`src/rtl/dsi_lane_distributor_pkg.sv`:
```
// Shared constants and types for the DSI lane distributor: lane limit, FSM encoding, byte-count width.
// Pure declarations; no timing or backpressure of its own.
package dsi_lane_distributor_pkg;

  localparam int DSI_MAX_LANES = 4;
  localparam int DSI_CNT_W     = 4;

  typedef logic [DSI_CNT_W-1:0] cnt_t;

  typedef enum logic [1:0] {
    ST_IDLE    = 2'd0,
    ST_WAIT_HS = 2'd1,
    ST_STREAM  = 2'd2,
    ST_EXIT    = 2'd3
  } dsi_state_e;

  // Valid mask for the low n lanes, n in 0..4.
  function automatic logic [DSI_MAX_LANES-1:0] lane_mask(input logic [2:0] n);
    logic [4:0] m;
    m = (5'd1 << n) - 5'd1;
    return m[3:0];
  endfunction

  function automatic logic [31:0] byte_mask(input logic [3:0] m);
    return {{8{m[3]}}, {8{m[2]}}, {8{m[1]}}, {8{m[0]}}};
  endfunction

endpackage

```
`src/rtl/dsi_lane_distributor_if.sv`:
```
// Packet-stream input and shared HS lane bus of the distributor, suffixes as seen from the distributor.
// master = distributor side, slave = packet source plus lane model.
interface dsi_lane_distributor_if;
  logic [31:0] pkt_data_i;
  logic [2:0]  pkt_bytes_i;
  logic        pkt_last_i;
  logic        pkt_valid_i;
  logic        pkt_ready_o;
  logic        hs_request_o;
  logic [3:0]  hs_valid_o;
  logic [31:0] hs_data_o;
  logic        hs_ready_i;

  modport master (
    input  pkt_data_i, pkt_bytes_i, pkt_last_i, pkt_valid_i, hs_ready_i,
    output pkt_ready_o, hs_request_o, hs_valid_o, hs_data_o
  );

  modport slave (
    output pkt_data_i, pkt_bytes_i, pkt_last_i, pkt_valid_i, hs_ready_i,
    input  pkt_ready_o, hs_request_o, hs_valid_o, hs_data_o
  );
endinterface

```
`src/rtl/dsi_lane_distributor_byte_packer.sv`:
```
// Byte shift buffer: pops 0..4 bytes from the head and appends 1..4 bytes behind the survivors each cycle.
// Appended bytes are visible at the head the cycle after; caller guarantees no overflow.
module dsi_byte_packer
  import dsi_lane_distributor_pkg::*;
#(
  parameter int g_buf_bytes = 8
) (
  input  logic        clk_i,
  input  logic        rst_n_i,
  input  logic        flush_i,
  input  logic        push_i,
  input  logic [2:0]  push_bytes_i,
  input  logic [31:0] push_data_i,
  input  logic [2:0]  pop_bytes_i,
  output cnt_t        count_o,
  output cnt_t        count_nxt_o,
  output logic [31:0] head_o
);

  localparam int W = 8 * g_buf_bytes;

  logic [W-1:0] buf_q, buf_d;
  logic [W-1:0] shifted, keep_mask, ins;
  logic [31:0]  pdat;
  cnt_t         count_q, count_d, keep;

  always_comb begin
    keep      = count_q - {1'b0, pop_bytes_i};
    shifted   = buf_q >> {pop_bytes_i, 3'b000};
    keep_mask = ~({W{1'b1}} << {keep, 3'b000});
    for (int j = 0; j < 4; j++) begin
      pdat[8*j +: 8] = (j < int'(push_bytes_i)) ? push_data_i[8*j +: 8] : 8'h00;
    end
    // Stale bytes above the survivors are cleared so the OR-insert cannot corrupt.
    ins     = {{(W-32){1'b0}}, pdat} << {keep, 3'b000};
    buf_d   = (shifted & keep_mask) | (push_i ? ins : {W{1'b0}});
    count_d = keep + (push_i ? {1'b0, push_bytes_i} : cnt_t'(0));
    if (flush_i) begin
      buf_d   = '0;
      count_d = '0;
    end
  end

  always_ff @(posedge clk_i or negedge rst_n_i) begin
    if (!rst_n_i) begin
      buf_q   <= '0;
      count_q <= '0;
    end else begin
      buf_q   <= buf_d;
      count_q <= count_d;
    end
  end

  assign count_o     = count_q;
  assign count_nxt_o = count_d;
  assign head_o      = buf_q[31:0];

endmodule

```
`src/rtl/dsi_lane_distributor.sv`:
```
// Repacks the HS byte stream onto 1..4 lanes and sequences burst entry/exit; DSI_DIST_UNDERRUN_EN adds a sticky underrun flag.
// Word accepted at t reaches the lanes at t+2 at the earliest; pkt_ready_o drops when a full word would not fit.
module dsi_lane_distributor
  import dsi_lane_distributor_pkg::*;
#(
  parameter int g_buf_bytes = 8,
  parameter int g_exit_gap  = 2
) (
  input  logic                    clk_i,
  input  logic                    rst_n_i,
  input  logic [1:0]              num_lanes_i,
  dsi_lane_distributor_if.master  bus,
  output logic                    busy_o,
  output logic                    underrun_o
);

  dsi_state_e  state_q, state_d;
  logic [2:0]  lanes_q, lanes_d;
  logic        last_seen_q, last_seen_d;
  logic [3:0]  gap_q, gap_d;
  logic        pkt_ready_q, pkt_ready_d;
  logic        hs_req_q, hs_req_d;
  logic [3:0]  hs_valid_q, hs_valid_d;
  logic [31:0] hs_data_q, hs_data_d;
  logic        busy_q, busy_d;

  logic        accept, flush;
  logic [2:0]  pop;
  cnt_t        count, count_nxt;
  logic [31:0] head;
  int          freed;

  assign accept = bus.pkt_valid_i & pkt_ready_q;

  dsi_byte_packer #(.g_buf_bytes(g_buf_bytes)) u_packer (
    .clk_i        (clk_i),
    .rst_n_i      (rst_n_i),
    .flush_i      (flush),
    .push_i       (accept),
    .push_bytes_i (bus.pkt_bytes_i),
    .push_data_i  (bus.pkt_data_i),
    .pop_bytes_i  (pop),
    .count_o      (count),
    .count_nxt_o  (count_nxt),
    .head_o       (head)
  );

  // Datapath: lane latch, last tracking and per-cycle emission.
  always_comb begin
    lanes_d     = lanes_q;
    last_seen_d = last_seen_q;
    hs_valid_d  = 4'b0000;
    hs_data_d   = hs_data_q;
    flush       = 1'b0;
    pop         = 3'd0;
    case (state_q)
      ST_IDLE: begin
        flush = 1'b1;
        if (bus.pkt_valid_i) begin
          lanes_d     = {1'b0, num_lanes_i} + 3'd1;
          last_seen_d = 1'b0;
        end
      end
      ST_WAIT_HS: begin
        if (accept && bus.pkt_last_i) last_seen_d = 1'b1;
      end
      ST_STREAM: begin
        if (!bus.hs_ready_i) begin
          flush = 1'b1;
        end else begin
          if (accept && bus.pkt_last_i) last_seen_d = 1'b1;
          if (count >= {1'b0, lanes_q}) pop = lanes_q;
          else if (last_seen_q && count != '0) pop = count[2:0];
          if (pop != 3'd0) begin
            hs_valid_d = lane_mask(pop);
            hs_data_d  = head & byte_mask(lane_mask(pop));
          end
        end
      end
      default: flush = 1'b1;
    endcase
  end

  always_comb begin
    state_d  = state_q;
    gap_d    = 4'd0;
    hs_req_d = hs_req_q;
    freed    = 0;
    case (state_q)
      ST_IDLE: begin
        if (bus.pkt_valid_i) begin
          state_d  = ST_WAIT_HS;
          hs_req_d = 1'b1;
        end
      end
      ST_WAIT_HS: begin
        if (bus.hs_ready_i) state_d = ST_STREAM;
      end
      ST_STREAM: begin
        if (!bus.hs_ready_i || (last_seen_q && count_nxt == '0)) state_d = ST_EXIT;
      end
      default: begin
        hs_req_d = 1'b0;
        // The gap starts counting once the lanes have left HS.
        if (gap_q != 4'd0 || !bus.hs_ready_i) begin
          gap_d = gap_q + 4'd1;
          if (int'(gap_q) + 1 >= g_exit_gap) begin
            state_d = ST_IDLE;
            gap_d   = 4'd0;
          end
        end
      end
    endcase
    case (state_d)
      ST_WAIT_HS: pkt_ready_d = !last_seen_d && (int'(count_nxt) + 4 <= g_buf_bytes);
      ST_STREAM: begin
        freed       = (count_nxt >= {1'b0, lanes_d}) ? int'(lanes_d) : 0;
        pkt_ready_d = !last_seen_d && (int'(count_nxt) - freed + 4 <= g_buf_bytes);
      end
      default:    pkt_ready_d = 1'b0;
    endcase
    busy_d = (state_d != ST_IDLE);
  end

  always_ff @(posedge clk_i or negedge rst_n_i) begin
    if (!rst_n_i) begin
      state_q     <= ST_IDLE;
      lanes_q     <= 3'd1;
      last_seen_q <= 1'b0;
      gap_q       <= 4'd0;
      pkt_ready_q <= 1'b0;
      hs_req_q    <= 1'b0;
      hs_valid_q  <= 4'b0000;
      hs_data_q   <= 32'h0;
      busy_q      <= 1'b0;
    end else begin
      state_q     <= state_d;
      lanes_q     <= lanes_d;
      last_seen_q <= last_seen_d;
      gap_q       <= gap_d;
      pkt_ready_q <= pkt_ready_d;
      hs_req_q    <= hs_req_d;
      hs_valid_q  <= hs_valid_d;
      hs_data_q   <= hs_data_d;
      busy_q      <= busy_d;
    end
  end

`ifdef DSI_DIST_UNDERRUN_EN
  logic underrun_q;
  logic underrun_hit;

  assign underrun_hit = (state_q == ST_STREAM) &&
                        (!bus.hs_ready_i || (count < {1'b0, lanes_q} && !last_seen_q));

  always_ff @(posedge clk_i or negedge rst_n_i) begin
    if (!rst_n_i)                                    underrun_q <= 1'b0;
    else if (state_q == ST_IDLE && bus.pkt_valid_i)  underrun_q <= 1'b0;
    else if (underrun_hit)                           underrun_q <= 1'b1;
  end

  assign underrun_o = underrun_q;
`else
  assign underrun_o = 1'b0;
`endif

  assign bus.pkt_ready_o  = pkt_ready_q;
  assign bus.hs_request_o = hs_req_q;
  assign bus.hs_valid_o   = hs_valid_q;
  assign bus.hs_data_o    = hs_data_q;
  assign busy_o           = busy_q;

endmodule

```
`src/flat_wrapper.sv`:
```
// flat-port wrapper written by rule: the top's interface ports become plain ports
module dsi_lane_distributor_flat import dsi_lane_distributor_pkg::*;
#(
  parameter int g_buf_bytes = 8,
  parameter int g_exit_gap  = 2
)
  (clk_i, rst_n_i, num_lanes_i, busy_o, underrun_o, bus_pkt_data_i, bus_pkt_bytes_i, bus_pkt_last_i, bus_pkt_valid_i, bus_hs_ready_i, bus_pkt_ready_o, bus_hs_request_o, bus_hs_valid_o, bus_hs_data_o);
  dsi_lane_distributor_if bus_i ();
  input  logic clk_i;
  input  logic rst_n_i;
  input  logic [1:0] num_lanes_i;
  output logic busy_o;
  output logic underrun_o;
  input wire logic [$bits(bus_i.pkt_data_i)-1:0] bus_pkt_data_i;
  input wire logic [$bits(bus_i.pkt_bytes_i)-1:0] bus_pkt_bytes_i;
  input wire logic [$bits(bus_i.pkt_last_i)-1:0] bus_pkt_last_i;
  input wire logic [$bits(bus_i.pkt_valid_i)-1:0] bus_pkt_valid_i;
  input wire logic [$bits(bus_i.hs_ready_i)-1:0] bus_hs_ready_i;
  output wire logic [$bits(bus_i.pkt_ready_o)-1:0] bus_pkt_ready_o;
  output wire logic [$bits(bus_i.hs_request_o)-1:0] bus_hs_request_o;
  output wire logic [$bits(bus_i.hs_valid_o)-1:0] bus_hs_valid_o;
  output wire logic [$bits(bus_i.hs_data_o)-1:0] bus_hs_data_o;
  assign bus_i.pkt_data_i = bus_pkt_data_i;
  assign bus_i.pkt_bytes_i = bus_pkt_bytes_i;
  assign bus_i.pkt_last_i = bus_pkt_last_i;
  assign bus_i.pkt_valid_i = bus_pkt_valid_i;
  assign bus_i.hs_ready_i = bus_hs_ready_i;
  assign bus_pkt_ready_o = bus_i.pkt_ready_o;
  assign bus_hs_request_o = bus_i.hs_request_o;
  assign bus_hs_valid_o = bus_i.hs_valid_o;
  assign bus_hs_data_o = bus_i.hs_data_o;
  dsi_lane_distributor #(.g_buf_bytes(g_buf_bytes), .g_exit_gap(g_exit_gap)) u_core (.clk_i(clk_i), .rst_n_i(rst_n_i), .num_lanes_i(num_lanes_i), .bus(bus_i), .busy_o(busy_o), .underrun_o(underrun_o));
endmodule
```
`config.mk`:
```
export PLATFORM = ihp-sg13g2
export DESIGN_NAME = dsi_lane_distributor_flat
export DESIGN_NICKNAME = d
export VERILOG_FILES = /design/src/rtl/dsi_lane_distributor_pkg.sv /design/src/rtl/dsi_lane_distributor_if.sv /design/src/rtl/dsi_lane_distributor_byte_packer.sv /design/src/rtl/dsi_lane_distributor.sv /design/src/flat_wrapper.sv
export SDC_FILE = /design/constraint.sdc
export NUM_CORES = 1
export LEC_CHECK = 0
export ABC_AREA = 1
export BUFFER_PORTS_ARGS = -buffer_cell sg13g2_buf_2
export CORE_AREA = 18 18 188 191
export CTS_BUF_LIST = sg13g2_buf_4
export DETAILED_ROUTE_END_ITERATION = 8
export DIE_AREA = 0 0 206 209
export PLACE_DENSITY = 0.7
export SETUP_SLACK_MARGIN = 0.4
export SLEW_MARGIN = 10
export SYNTH_ARGS = -nofsm -noshare
export SYNTH_HDL_FRONTEND = slang
export SYNTH_SLANG_ARGS = --single-unit
```
`constraint.sdc`:
```
create_clock -name clk_i -period 5.8 [get_ports clk_i]
set_clock_uncertainty 0.2 [all_clocks]
set_input_delay 0.87 -clock clk_i [delete_from_list [all_inputs] [get_ports clk_i]]
set_output_delay 0.87 -clock clk_i [all_outputs]
set_load 0.03 [all_outputs]
```
==> results.toml, run 1 <==
[clocking]
clock_latency_of_the_later_clocked_register_in_the_worst_skew_pair_ns = 0.38
cts.hold.buffers_added = 0
cts.reportedPaths.clkPinSlew_ns = 0.04
ctsResizeCount = 0
htree_levels = 5
clockRootBuffer = "buf_4"
postCtsSetupBuffers = 0
deepest_clock_path_buffer_count = 3
tritoncts_clock_tree = "built"
cts_buffers = 49
cts.sinks = 114

[run_status]
result_of_the_run = "complete, but fails checks"
failing_checks = "max-fanout violations"

[routing]
routed-via-count = 8145
drt_iter0_drc = 500
avgViaCountPerCell = 6.092
drcViolationCount = 0
dr.pass1.iters = 5
routed_wirelength_um = 34210
detail_route.wl_per_cell_um = 25.58
route.antenna.remaining_nets = 0

[cells_and_area]
final_net_count = 1367
area_of_the_multi_input_gates_um2 = 7247
diodes = 0
drive_above_1_share_pct = 12.72
final_core_utilization_pct = 55.30
filler_cell_count = 1704
area_growth_syn_to_layout_pct = 12.03
seqCellArea_um2 = 5585

[placement]
place_hpwl_um = 27990
place.gp.congestion = 0.5178
place_worst_setup_slack_ns = 2.567
port-buffer-count = 80

[logic_synthesis]
synth.yosys.seq_area_share_pct = 39.26
synth_warnings = 1
synthCells = 1155
synth_nets = 1197
synth_flop_cell = "dfrbpq_1"
post_synth_num_cell_types = 29
avgSynthCellArea_um2 = 12.32
flip_flop_and_latch_count_after_synthesis = 114
syn-cell-area_um2 = 14230

[grt]
maximum_number_of_pins_on_one_net_before_global_route_repair = 17
grt_remaining_overflow = 0
wire_length_of_the_first_global_routing_pass_um = 52380
number_of_antenna_violations_at_the_first_check_in_global_routing = 0
track_usage_pct = 10.49
first_global_vias = 8010

[floorplan]
x_dimension_of_the_die_um = 206
n_tap_cell = 0
core-area_um2 = 28820
starting_density_of_the_core_pct = 49.36
ios = 82
floorplan.die.height_um = 209
die_area_um2 = 43050
number_of_core_rows = 45

[setup_path]
cp_data_required_time_ns = 5.84
critical_path_class = "input pin to register"
worstSetupStartpointType = "input pin"
timing.critical_path.arrival_ns = 2.98
critPathMaxFanout = 8
critPathCaptureType = "register"

[timing]
worst_slew_pin_slew_ns = 0.5144
clock.fmax_mhz = 340.4
layout_min_cycle_time_ns = 2.937
report.final.hold_viol_count = 0
fanout_violations = 1
total_of_endpoints_with_negative_setup_slack_in_the_final_report = 0
finalCritPeriodShare_pct = 50.65
final.hold.worst_slack_ns = 0.06725
setup-tns-final_ns = 0
rsz0062_at_grt = "false"
max-slew-margin-rel_pct = 79.49
setup_slack_after_layout_ns = 2.863
timing.final.max_slew_violations = 0

[power]
share_clk_of_total_power_pct = 16.5
p_sw_share_pct = 37.83
pwr-share-seq_pct = 42.7
p_leak_nw = 866.4
p_int_mw = 2.027
power.ir.vdd_worst_uv = 4836
power_per_cell_area_nw_per_um2 = 204.7
p_sw_mw = 1.234
total_power_mw = 3.262
power.combinational.fraction_pct = 40.8

[job]
cap_violations = 0

[min_path]
min_path_type = "register to register"
[state kept, by name (all words and copies together) (netlist names), 2 cells and up]
register / cells
u_core.bus.hs_valid_o: 4
u_core.u_packer.count_o: 4
u_core.state_q: 2
u_core.lanes_q: 3
u_core.bus.hs_data_o: 32
u_core.u_packer.buf_q: 64
[metrics by stage]
| stage | instance area, µm² | instances |
|---|---|---|
| global route | 15940 | 1337 |
| floorplan | 14230 | 1155 |
| finish | 15940 | 1337 |
| CTS | 15940 | 1337 |
| global placement | 15150 | 1274 |
| detailed placement | 15150 | 1274 |
[area by class of cell]
type                       count  share of cell area [%]
tie                            1                 0.04554
clock buffer                  49                   4.463
inverter                     134                   4.804
sequential                   114                   35.04
timing repair buffer         193                   9.699
multi-input combinational    832                   45.47
clock inverter                14                  0.4781
[synthesized netlist by cell type (8+ instances only)]
library cell,number,share of area (%)
nand2b_1,54,3.4
a221oi_1,10,1.0
nand2_1,210,11
dfrbpq_1,114,39
a22oi_1,20,1.5
inv_1,122,4.7
nor2b_1,10,0.64
nand4_1,8,0.61
nand3_1,72,4.6
nand2_2,14,1.1
buf_1,57,2.9
nor2_2,9,0.69
nand3b_1,8,0.71
a21oi_1,118,7.5
o21ai_1,140,8.9
a21o_1,8,0.71
buf_2,12,0.77
nor2_1,115,5.9
nor3_1,22,1.4
inv_2,8,0.41
[path summary, 6_finish.rpt]
kind	from	endpoint	slack [ns]	depth (start not counted)
worst max-delay path	bus_hs_ready_i	u_core.u_packer.buf_q[15]$_DFF_PN0_	2.86	18
worst min-delay path	u_core.gap_q[0]$_DFF_PN0_	u_core.gap_q[0]$_DFF_PN0_	0.07	1
worst max register to register	u_core.lanes_q[2]$_DFF_PN0_	u_core.u_packer.buf_q[15]$_DFF_PN0_	3.06	21
worst min register to register	u_core.gap_q[0]$_DFF_PN0_	u_core.gap_q[0]$_DFF_PN0_	0.07	1
max in group asynchronous	rst_n_i	u_core.u_packer.buf_q[41]$_DFF_PN0_	3.89	5
min in group asynchronous	rst_n_i	u_core.u_packer.buf_q[52]$_DFF_PN0_	0.51	1
[cell families after synthesis]
kind of cell           after synthesis  share of synthesized area [%]
AOI/OAI and AO/OA                  301                          20.22
buffers and inverters              208                          9.757
DFF                                114                          39.26
muxes                                5                         0.6377
other                                1                        0.05102
and+or+nand+nor                    526                          30.07
[cells in the final DEF, fill, tap and decap left out, types with 4 or more instances in the layout]
cell      count
a21o_1        8
a21oi_1     118
a21oi_2       5
a221oi_1     10
a22oi_1      20
buf_1       113
buf_2        80
buf_4        49
dfrbpq_1    114
inv_1       136
inv_2         8
inv_4         4
mux2_1        5
nand2_1     210
nand2_2      14
nand2b_1     54
nand3_1      72
nand3b_1      8
nand4_1       8
nor2_1      115
nor2_2        9
nor2b_1      10
nor3_1       22
o21ai_1     140
[power groups by stage]
stage	sequential, mW	combinational [mW]	clock [mW]
floorplan	1.46	0.834	0
global route	1.41	1.47	0.584
CTS	1.39	1.31	0.542
global placement	1.40	1.30	0
finish	1.39	1.33	0.538
detailed placement	1.41	1.31	0
[per-layer routing]
metal   global-route usage, %  wire length (µm)  up-vias
Metal4                 0.1416              1391        4
Metal1                      -                 -     4223
Metal5                      0                79        -
Metal2                  23.89             15820     3682
Metal3                  18.41             16920      236
[worst max-delay path, stage by stage]
cell	delay (ns)
buf_2	0.06
inv_1	0.05
nor2_2	0.15
nand3_1	0.15
buf_1	0.18
inv_4	0.08
nor2_1	0.05
a21oi_2	0.10
nand2_1	0.08
nand3_1	0.11
inv_2	0.09
nor2_2	0.11
inv_4	0.06
nor2_1	0.22
buf_1	0.20
buf_1	0.21
nand2_1	0.10
a21oi_1	0.10
(Power assumes the default switching activity.)
==> run 2, diff against run 1 <==
Settings changed: ABC_AREA 1 to 0, CORE_AREA 18 18 188 191 to 18 18 192 195, DIE_AREA 0 0 206 209 to 0 0 210 213, PLACE_DENSITY 0.7 to 0.72.
Clock period 5.8 ns to 2.6 ns, I/O delays scaled along.
==> results.toml, run 2 <==
[placement]
place.gp.congestion = 0.5340
place_worst_setup_slack_ns = 0.08850
placedInstanceArea_um2 = 16300
port-buffer-count = 80
place_hpwl_um = 29250

[setup_path]
timing.critical_path.arrival_ns = 2.39
worst_r2r_endpoint = "u_core.bus.pkt_ready_o$_DFF_PN0_"
critPathMaxFanout = 7
timing.critical_path.slowest_cell_delay_ns = 0.26
path_delay_family = "buffers and inverters"
cp_data_required_time_ns = 2.67
crit_top_cell = "buf_1"
worstReg2RegStart = "u_core.u_packer.count_o[0]$_DFF_PN0_"
cp_slowest_cell = "or4_1"
critPathCaptureType = "register"
startpoint = "u_core.u_packer.count_o[0]$_DFF_PN0_"
critical_path_depth = 16
regToRegSetupSlack_ns = 0.28
critical_path_class = "register to register"
worstSetupStartpointType = "register"
worst_r2r_path_depth = 16
worst-path-buf-inv = 9
critical_path.cell_chain = "buf_1 -> buf_1 -> buf_1 -> buf_1 -> buf_1 -> buf_1 -> nand3_1 -> nand3_1 -> buf_4 -> buf_8 -> buf_2 -> and4_1 -> nor3_2 -> or4_1 -> o21ai_1 -> a22oi_1"
setup.worst_path.end = "u_core.bus.pkt_ready_o$_DFF_PN0_"

[floorplan]
floorplan.die.height_um = 213
x_dimension_of_the_die_um = 210
n_tap_cell = 0
starting_density_of_the_core_pct = 49.16
die_area_um2 = 44730
core-area_um2 = 30210
number_of_core_rows = 46
ios = 82

[logic_synthesis]
synth_top_cells_by_count = "nand2_1 (126), dfrbpq_1 (114), nor2_1 (89), mux2_1 (83), o21ai_1 (79)"
synthMostInstantiatedCell = "nand2_1"
post_synth_num_cell_types = 39
synth_largest_area_cell = "dfrbpq_1"
flip_flop_and_latch_count_after_synthesis = 114
synth.yosys.seq_area_share_pct = 37.61
synthCells = 1053
synth_nets = 1095
synth.top_cells.by_area = "dfrbpq_1 (38%), mux2_1 (10%), nand2_1 (6.2%), o21ai_1 (4.8%), a21oi_1 (4.4%)"
avgSynthCellArea_um2 = 14.11
post-synth-top-area-fraction_pct = 37.61
synth_flop_cell = "dfrbpq_1"
syn-cell-area_um2 = 14850
synth_warnings = 1

[clocking]
clockRootBuffer = "buf_4"
tritoncts_clock_tree = "built"
cts_buffers = 49
htree_levels = 5
clock_latency_of_the_later_clocked_register_in_the_worst_skew_pair_ns = 0.39
deepest_clock_path_buffer_count = 3
cts.sinks = 114
cts.reportedPaths.clkPinSlew_ns = 0.04

[timing]
rsz0062_at_grt = "true"
finalCritPeriodShare_pct = 89.20
setup_slack_after_layout_ns = 0.2807
fanout_violations = 1
setup-tns-final_ns = 0
clock.fmax_mhz = 431.2
worst_slew_pin_slew_ns = 0.4510
timing.final.max_slew_violations = 0
total_of_endpoints_with_negative_setup_slack_in_the_final_report = 0
report.final.hold_viol_count = 0
layout_min_cycle_time_ns = 2.319
max-slew-margin-rel_pct = 82.01

[grt]
number_of_antenna_violations_at_the_first_check_in_global_routing = 0
maximum_number_of_pins_on_one_net_before_global_route_repair = 17
first_global_vias = 8678
track_usage_pct = 10.85
wire_length_of_the_first_global_routing_pass_um = 56340
grt_remaining_overflow = 0

[power]
power.ir.vdd_worst_uv = 5906
total_power_mw = 5.637
power_per_cell_area_nw_per_um2 = 306.2
p_leak_nw = 848.2

[routing]
drcViolationCount = 0
avgViaCountPerCell = 6.561
route.antenna.remaining_nets = 0
drt_iter0_drc = 625
routed_wirelength_um = 38490
routed-via-count = 8877
dr.pass1.iters = 4
detail_route.wl_per_cell_um = 28.45

[cells_and_area]
stdcell_area_um2 = 18410
final_net_count = 1383
drive_above_1_share_pct = 22.10
filler_cell_count = 1597
area_growth_syn_to_layout_pct = 23.94
largest_register = "u_core.u_packer.buf_q"
final_cell_mix = "buf_1 (167), buf_2 (127), nand2_1 (115), dfrbpq_1 (107)"
diodes = 0
most_common_cell_after_layout_fill_and_taps_aside = "buf_1"
largest_register_ffs = 64

[run_status]
failing_checks = "max-fanout violations"
result_of_the_run = "complete, but fails checks"

[job]
cap_violations = 0

[min_path]
min_path_type = "input pin to register"
==> run 2: cell count changes in the layout (fill, tap and decap cells not counted), sizes merged, moves of 24 or more <==
| cell | change |
|---|---|
| a21oi | -47 |
| and2 | +48 |
| o21ai | -61 |
| mux2 | +79 |
| a22oi | +38 |
| buf | +142 |
| nand2 | -96 |
| inv | -101 |
| nand2b | -24 |
| nor2 | -32 |
==> run 2: layout make-up <==
class                      instances  area [µm²]  share of cell area, %
clock buffer                      49       711.2                  3.864
clock inverter                    14       76.20                 0.4140
inverter                          33       190.5                  1.035
multi-input combinational        806        8500                  46.18
sequential                       114        5597                  30.41
tie                                1       7.258                0.03942
timing repair buffer             336        3326                  18.07
==> run 2: what timing repair did <==
item	in CTS	in global routing
pin swaps	18	85
hold endpoints to repair	1	0
resized for setup	24	115
setup endpoints to repair	84	72
hold buffers	1	0
setup buffers	27	39
==> run 2: power breakdown <==
group | total (mW) | switching, mW | internal, mW
Clock | 1.24 | 0.535 | 0.702
Sequential | 2.65 | 0.0821 | 2.57
Combinational | 1.75 | 1.01 | 0.734
==> run 2: cell families (layout without fill, tap and decap cells) <==
| family | Yosys count | count (layout) | share of synthesized area, % |
|---|---|---|---|
| AND/OR/NAND/NOR | 457 | 457 | 26.46 |
| AO/OA/AOI/OAI | 261 | 261 | 18.28 |
| buffers and inverters | 132 | 432 | 6.940 |
| flip-flops | 114 | 114 | 37.61 |
| multiplexers | 84 | 84 | 10.28 |
| XOR/XNOR | 4 | 4 | 0.3910 |
| other | 1 | 1 | 0.04887 |
==> run 2: layer usage <==
metal | up-vias | GRT usage, % | share of wire [%] | wire, µm
Metal2 | 4119 | 24.04 | 45 | 17200
Metal5 | - | 0.1545 | 0.40 | 155
Metal1 | 4368 | - | - | -
Metal3 | 382 | 19.43 | 49 | 18900
Metal4 | 8 | 0.2603 | 5.8 | 2233
==> run 2: worst min-delay path, stage by stage <==
cell and delay [ns]:
buf_2 0.06, nand3_1 0.03, o21ai_1 0.08
==> run 2: metrics by stage <==
stage | cells | hold WS [ns] | util, %
after global routing | 1353 | 0.001866 | 60.93
final | 1353 | 0.02692 | 60.93
after detailed placement | 1223 | 0.07777 | 53.95
after floorplan | 1053 | 0.06252 | -
after CTS | 1314 | 0.008778 | 57.70
after global placement | 1223 | 0.07449 | 53.95
==> run 2: worst min-delay path by stage <==
stage / startpoint / to / cells after the start
finish: bus_pkt_last_i / u_core.last_seen_q$_DFF_PN0_ / 3
global route: bus_pkt_last_i / u_core.last_seen_q$_DFF_PN0_ / 3
CTS: bus_pkt_last_i / u_core.last_seen_q$_DFF_PN0_ / 3
detailed placement: u_core.bus.hs_data_o[24]$_DFFE_PN0P_ / u_core.bus.hs_data_o[24]$_DFFE_PN0P_ / 2
global placement: u_core.bus.hs_data_o[25]$_DFFE_PN0P_ / u_core.bus.hs_data_o[25]$_DFFE_PN0P_ / 2
floorplan: u_core.gap_q[0]$_DFF_PN0_ / u_core.gap_q[0]$_DFF_PN0_ / 1
==> run 3, diff against run 2 <==
Settings changed: ABC_AREA 0 to 1, ABC_CLOCK_PERIOD_IN_PS set to 2600, CORE_AREA 18 18 192 195 to 18 18 188 191, DIE_AREA 0 0 210 213 to 0 0 206 209, SLEW_MARGIN 10 to 20.
==> results.toml, run 3 (synthesis results as in run 1) <==
[setup_path]
timing.critical_path.slowest_cell_delay_ns = 0.22
critical_path.cell_chain = "nor2_2 -> nor2_2 -> nand2_2 -> nand3_1 -> nand2_1 -> nand3_1 -> buf_4 -> nand2_2 -> nand3_1 -> buf_4 -> nand2_2 -> nand2_2 -> a21oi_2 -> inv_2 -> nand2_2 -> nand2_2 -> nand2_2 -> nand3_1 -> nand2_1 -> nand2_2 -> nand2_2 -> nand2_2 -> a21oi_2"
timing.critical_path.arrival_ns = 2.22
worstSetupStartpointType = "register"
regToRegSetupSlack_ns = 0.44
critical_path_class = "register to register"
cp_data_required_time_ns = 2.66
crit_top_cell = "nand2_2"
critPathMaxFanout = 5
cp_slowest_cell = "dfrbpq_2"
critPathCaptureType = "register"

[cells_and_area]
final_cell_mix = "nand2_1 (187), o21ai_1 (140), inv_1 (133), buf_1 (119)"
largest_register = "u_core.u_packer.buf_q"
most_common_cell_after_layout_fill_and_taps_aside = "nand2_1"
area_growth_syn_to_layout_pct = 20.62
drive_above_1_share_pct = 19.76
stdcell_area_um2 = 17160
diodes = 0
largest_register_ffs = 64
final_net_count = 1442

[min_path]
min_path_type = "input pin to register"

[routing]
route.antenna.remaining_nets = 0
routed_wirelength_um = 35560
metal3RoutedLength_um = 16970
dr.pass1.iters = 5
routed-via-count = 8597
metal4RoutedLength_um = 1798
wirelength_metal2_um = 16720
drt_iter0_drc = 589
drcViolationCount = 0
detail_route.wl_per_cell_um = 25.19
avgViaCountPerCell = 6.089

[floorplan]
starting_density_of_the_core_pct = 49.36
number_of_core_rows = 45
n_tap_cell = 0
x_dimension_of_the_die_um = 206
floorplan.die.height_um = 209
ios = 82
core-area_um2 = 28820
die_area_um2 = 43050

[power]
p_sw_mw = 2.933
p_sw_share_pct = 37.11
power_per_cell_area_nw_per_um2 = 460.6
pwr-share-seq_pct = 39.4
power.ir.vdd_worst_uv = 11870
total_power_mw = 7.904
power.combinational.fraction_pct = 45.2
p_int_mw = 4.970
p_leak_nw = 804.8
share_clk_of_total_power_pct = 15.3

[timing]
finalCritPeriodShare_pct = 82.95
report.final.hold_viol_count = 0
worst_slew_pin_slew_ns = 0.3049
final.hold.worst_slack_ns = 0.04365
max-slew-margin-rel_pct = 87.84
rsz0062_at_grt = "true"
clock.fmax_mhz = 463.7
timing.final.max_slew_violations = 0
fanout_violations = 1
layout_min_cycle_time_ns = 2.157
setup-tns-final_ns = 0
total_of_endpoints_with_negative_setup_slack_in_the_final_report = 0

[placement]
port-buffer-count = 80
placedInstanceArea_um2 = 15340
place_hpwl_um = 28290
place.gp.congestion = 0.5149

[grt]
first_global_vias = 8187
wire_length_of_the_first_global_routing_pass_um = 52900
grt_remaining_overflow = 0
track_usage_pct = 10.56
maximum_number_of_pins_on_one_net_before_global_route_repair = 17
number_of_antenna_violations_at_the_first_check_in_global_routing = 0

[clocking]
deepest_clock_path_buffer_count = 3
cts.reportedPaths.clkPinSlew_ns = 0.04
clockRootBuffer = "buf_4"
clock_latency_of_the_later_clocked_register_in_the_worst_skew_pair_ns = 0.39
cts.sinks = 114
cts_buffers = 49
tritoncts_clock_tree = "built"
htree_levels = 5

[run_status]
result_of_the_run = "complete, but fails checks"
failing_checks = "max-fanout violations"

[job]
cap_violations = 0
[run 3: path summary, 6_finish.rpt]
check | to | startpoint | cells after the start
max | u_core.bus.pkt_ready_o$_DFF_PN0_ | u_core.u_packer.count_o[1]$_DFF_PN0_ | 23
min | u_core.lanes_q[1]$_DFF_PN0_ | num_lanes_i[1] | 3
max reg2reg | u_core.bus.pkt_ready_o$_DFF_PN0_ | u_core.u_packer.count_o[1]$_DFF_PN0_ | 23
min reg2reg | u_core.gap_q[0]$_DFF_PN0_ | u_core.gap_q[0]$_DFF_PN0_ | 1
max in group asynchronous | u_core.u_packer.count_o[3]$_DFF_PN0_ | rst_n_i | 3
min in group asynchronous | u_core.u_packer.buf_q[47]$_DFF_PN0_ | rst_n_i | 1
[run 3: repair_timing]
| item | 4_1_cts | 5_1_grt |
|---|---|---|
| pin swaps | 7 | 35 |
| hold buffers | 1 | 0 |
| setup buffers | 10 | 41 |
| endpoints found under the hold margin | 1 | 0 |
| endpoints found under the setup margin | 84 | 94 |
| resized for setup | 34 | 90 |
[run 3: layout make-up]
type	instances	area [µm²]
clock buffer	49	711.2
clock inverter	14	76.20
fill	1665	11660
inverter	134	774.7
multi-input combinational	832	7372
sequential	114	5596
tie	1	7.258
timing repair buffer	268	2624
[run 3: power groups by stage]
stage | Sequential [mW] | Combinational (mW) | Clock (mW)
floorplan | 3.27 | 1.86 | 0
global placement | 3.12 | 2.97 | 0
detailed placement | 3.14 | 2.99 | 0
CTS | 3.11 | 3.11 | 1.21
global route | 3.15 | 3.87 | 1.31
finish | 3.12 | 3.58 | 1.21
[run 3: through the flow]
stage | utilization [%] | instances | worst slack, ns
final | 59.54 | 1412 | 0.4432
after floorplan | - | 1155 | 0.5693
after global routing | 59.54 | 1412 | 0.2938
after global placement | 53.23 | 1297 | 0.09736
after detailed placement | 53.23 | 1297 | 0.06605
after CTS | 56.78 | 1371 | 0.3874
[run 3: per-layer routing]
metal   global-route usage, %  up-vias  part of all wire (%)
Metal1                      -     4377                     -
Metal4                 0.2225        4                   5.1
Metal2                  23.92     3916                    47
Metal3                  18.56      300                    48
Metal5                      0        -                  0.19
[run 3: worst max-delay path, delay by kind of cell (launching register included)]
| kind | cells | cell delay [ns] |
|---|---|---|
| flip-flops | 1 | 0.22 |
| AND/OR/NAND/NOR | 18 | 1.24 |
| buffers and inverters | 3 | 0.25 |
| AO/OA/AOI/OAI | 2 | 0.13 |
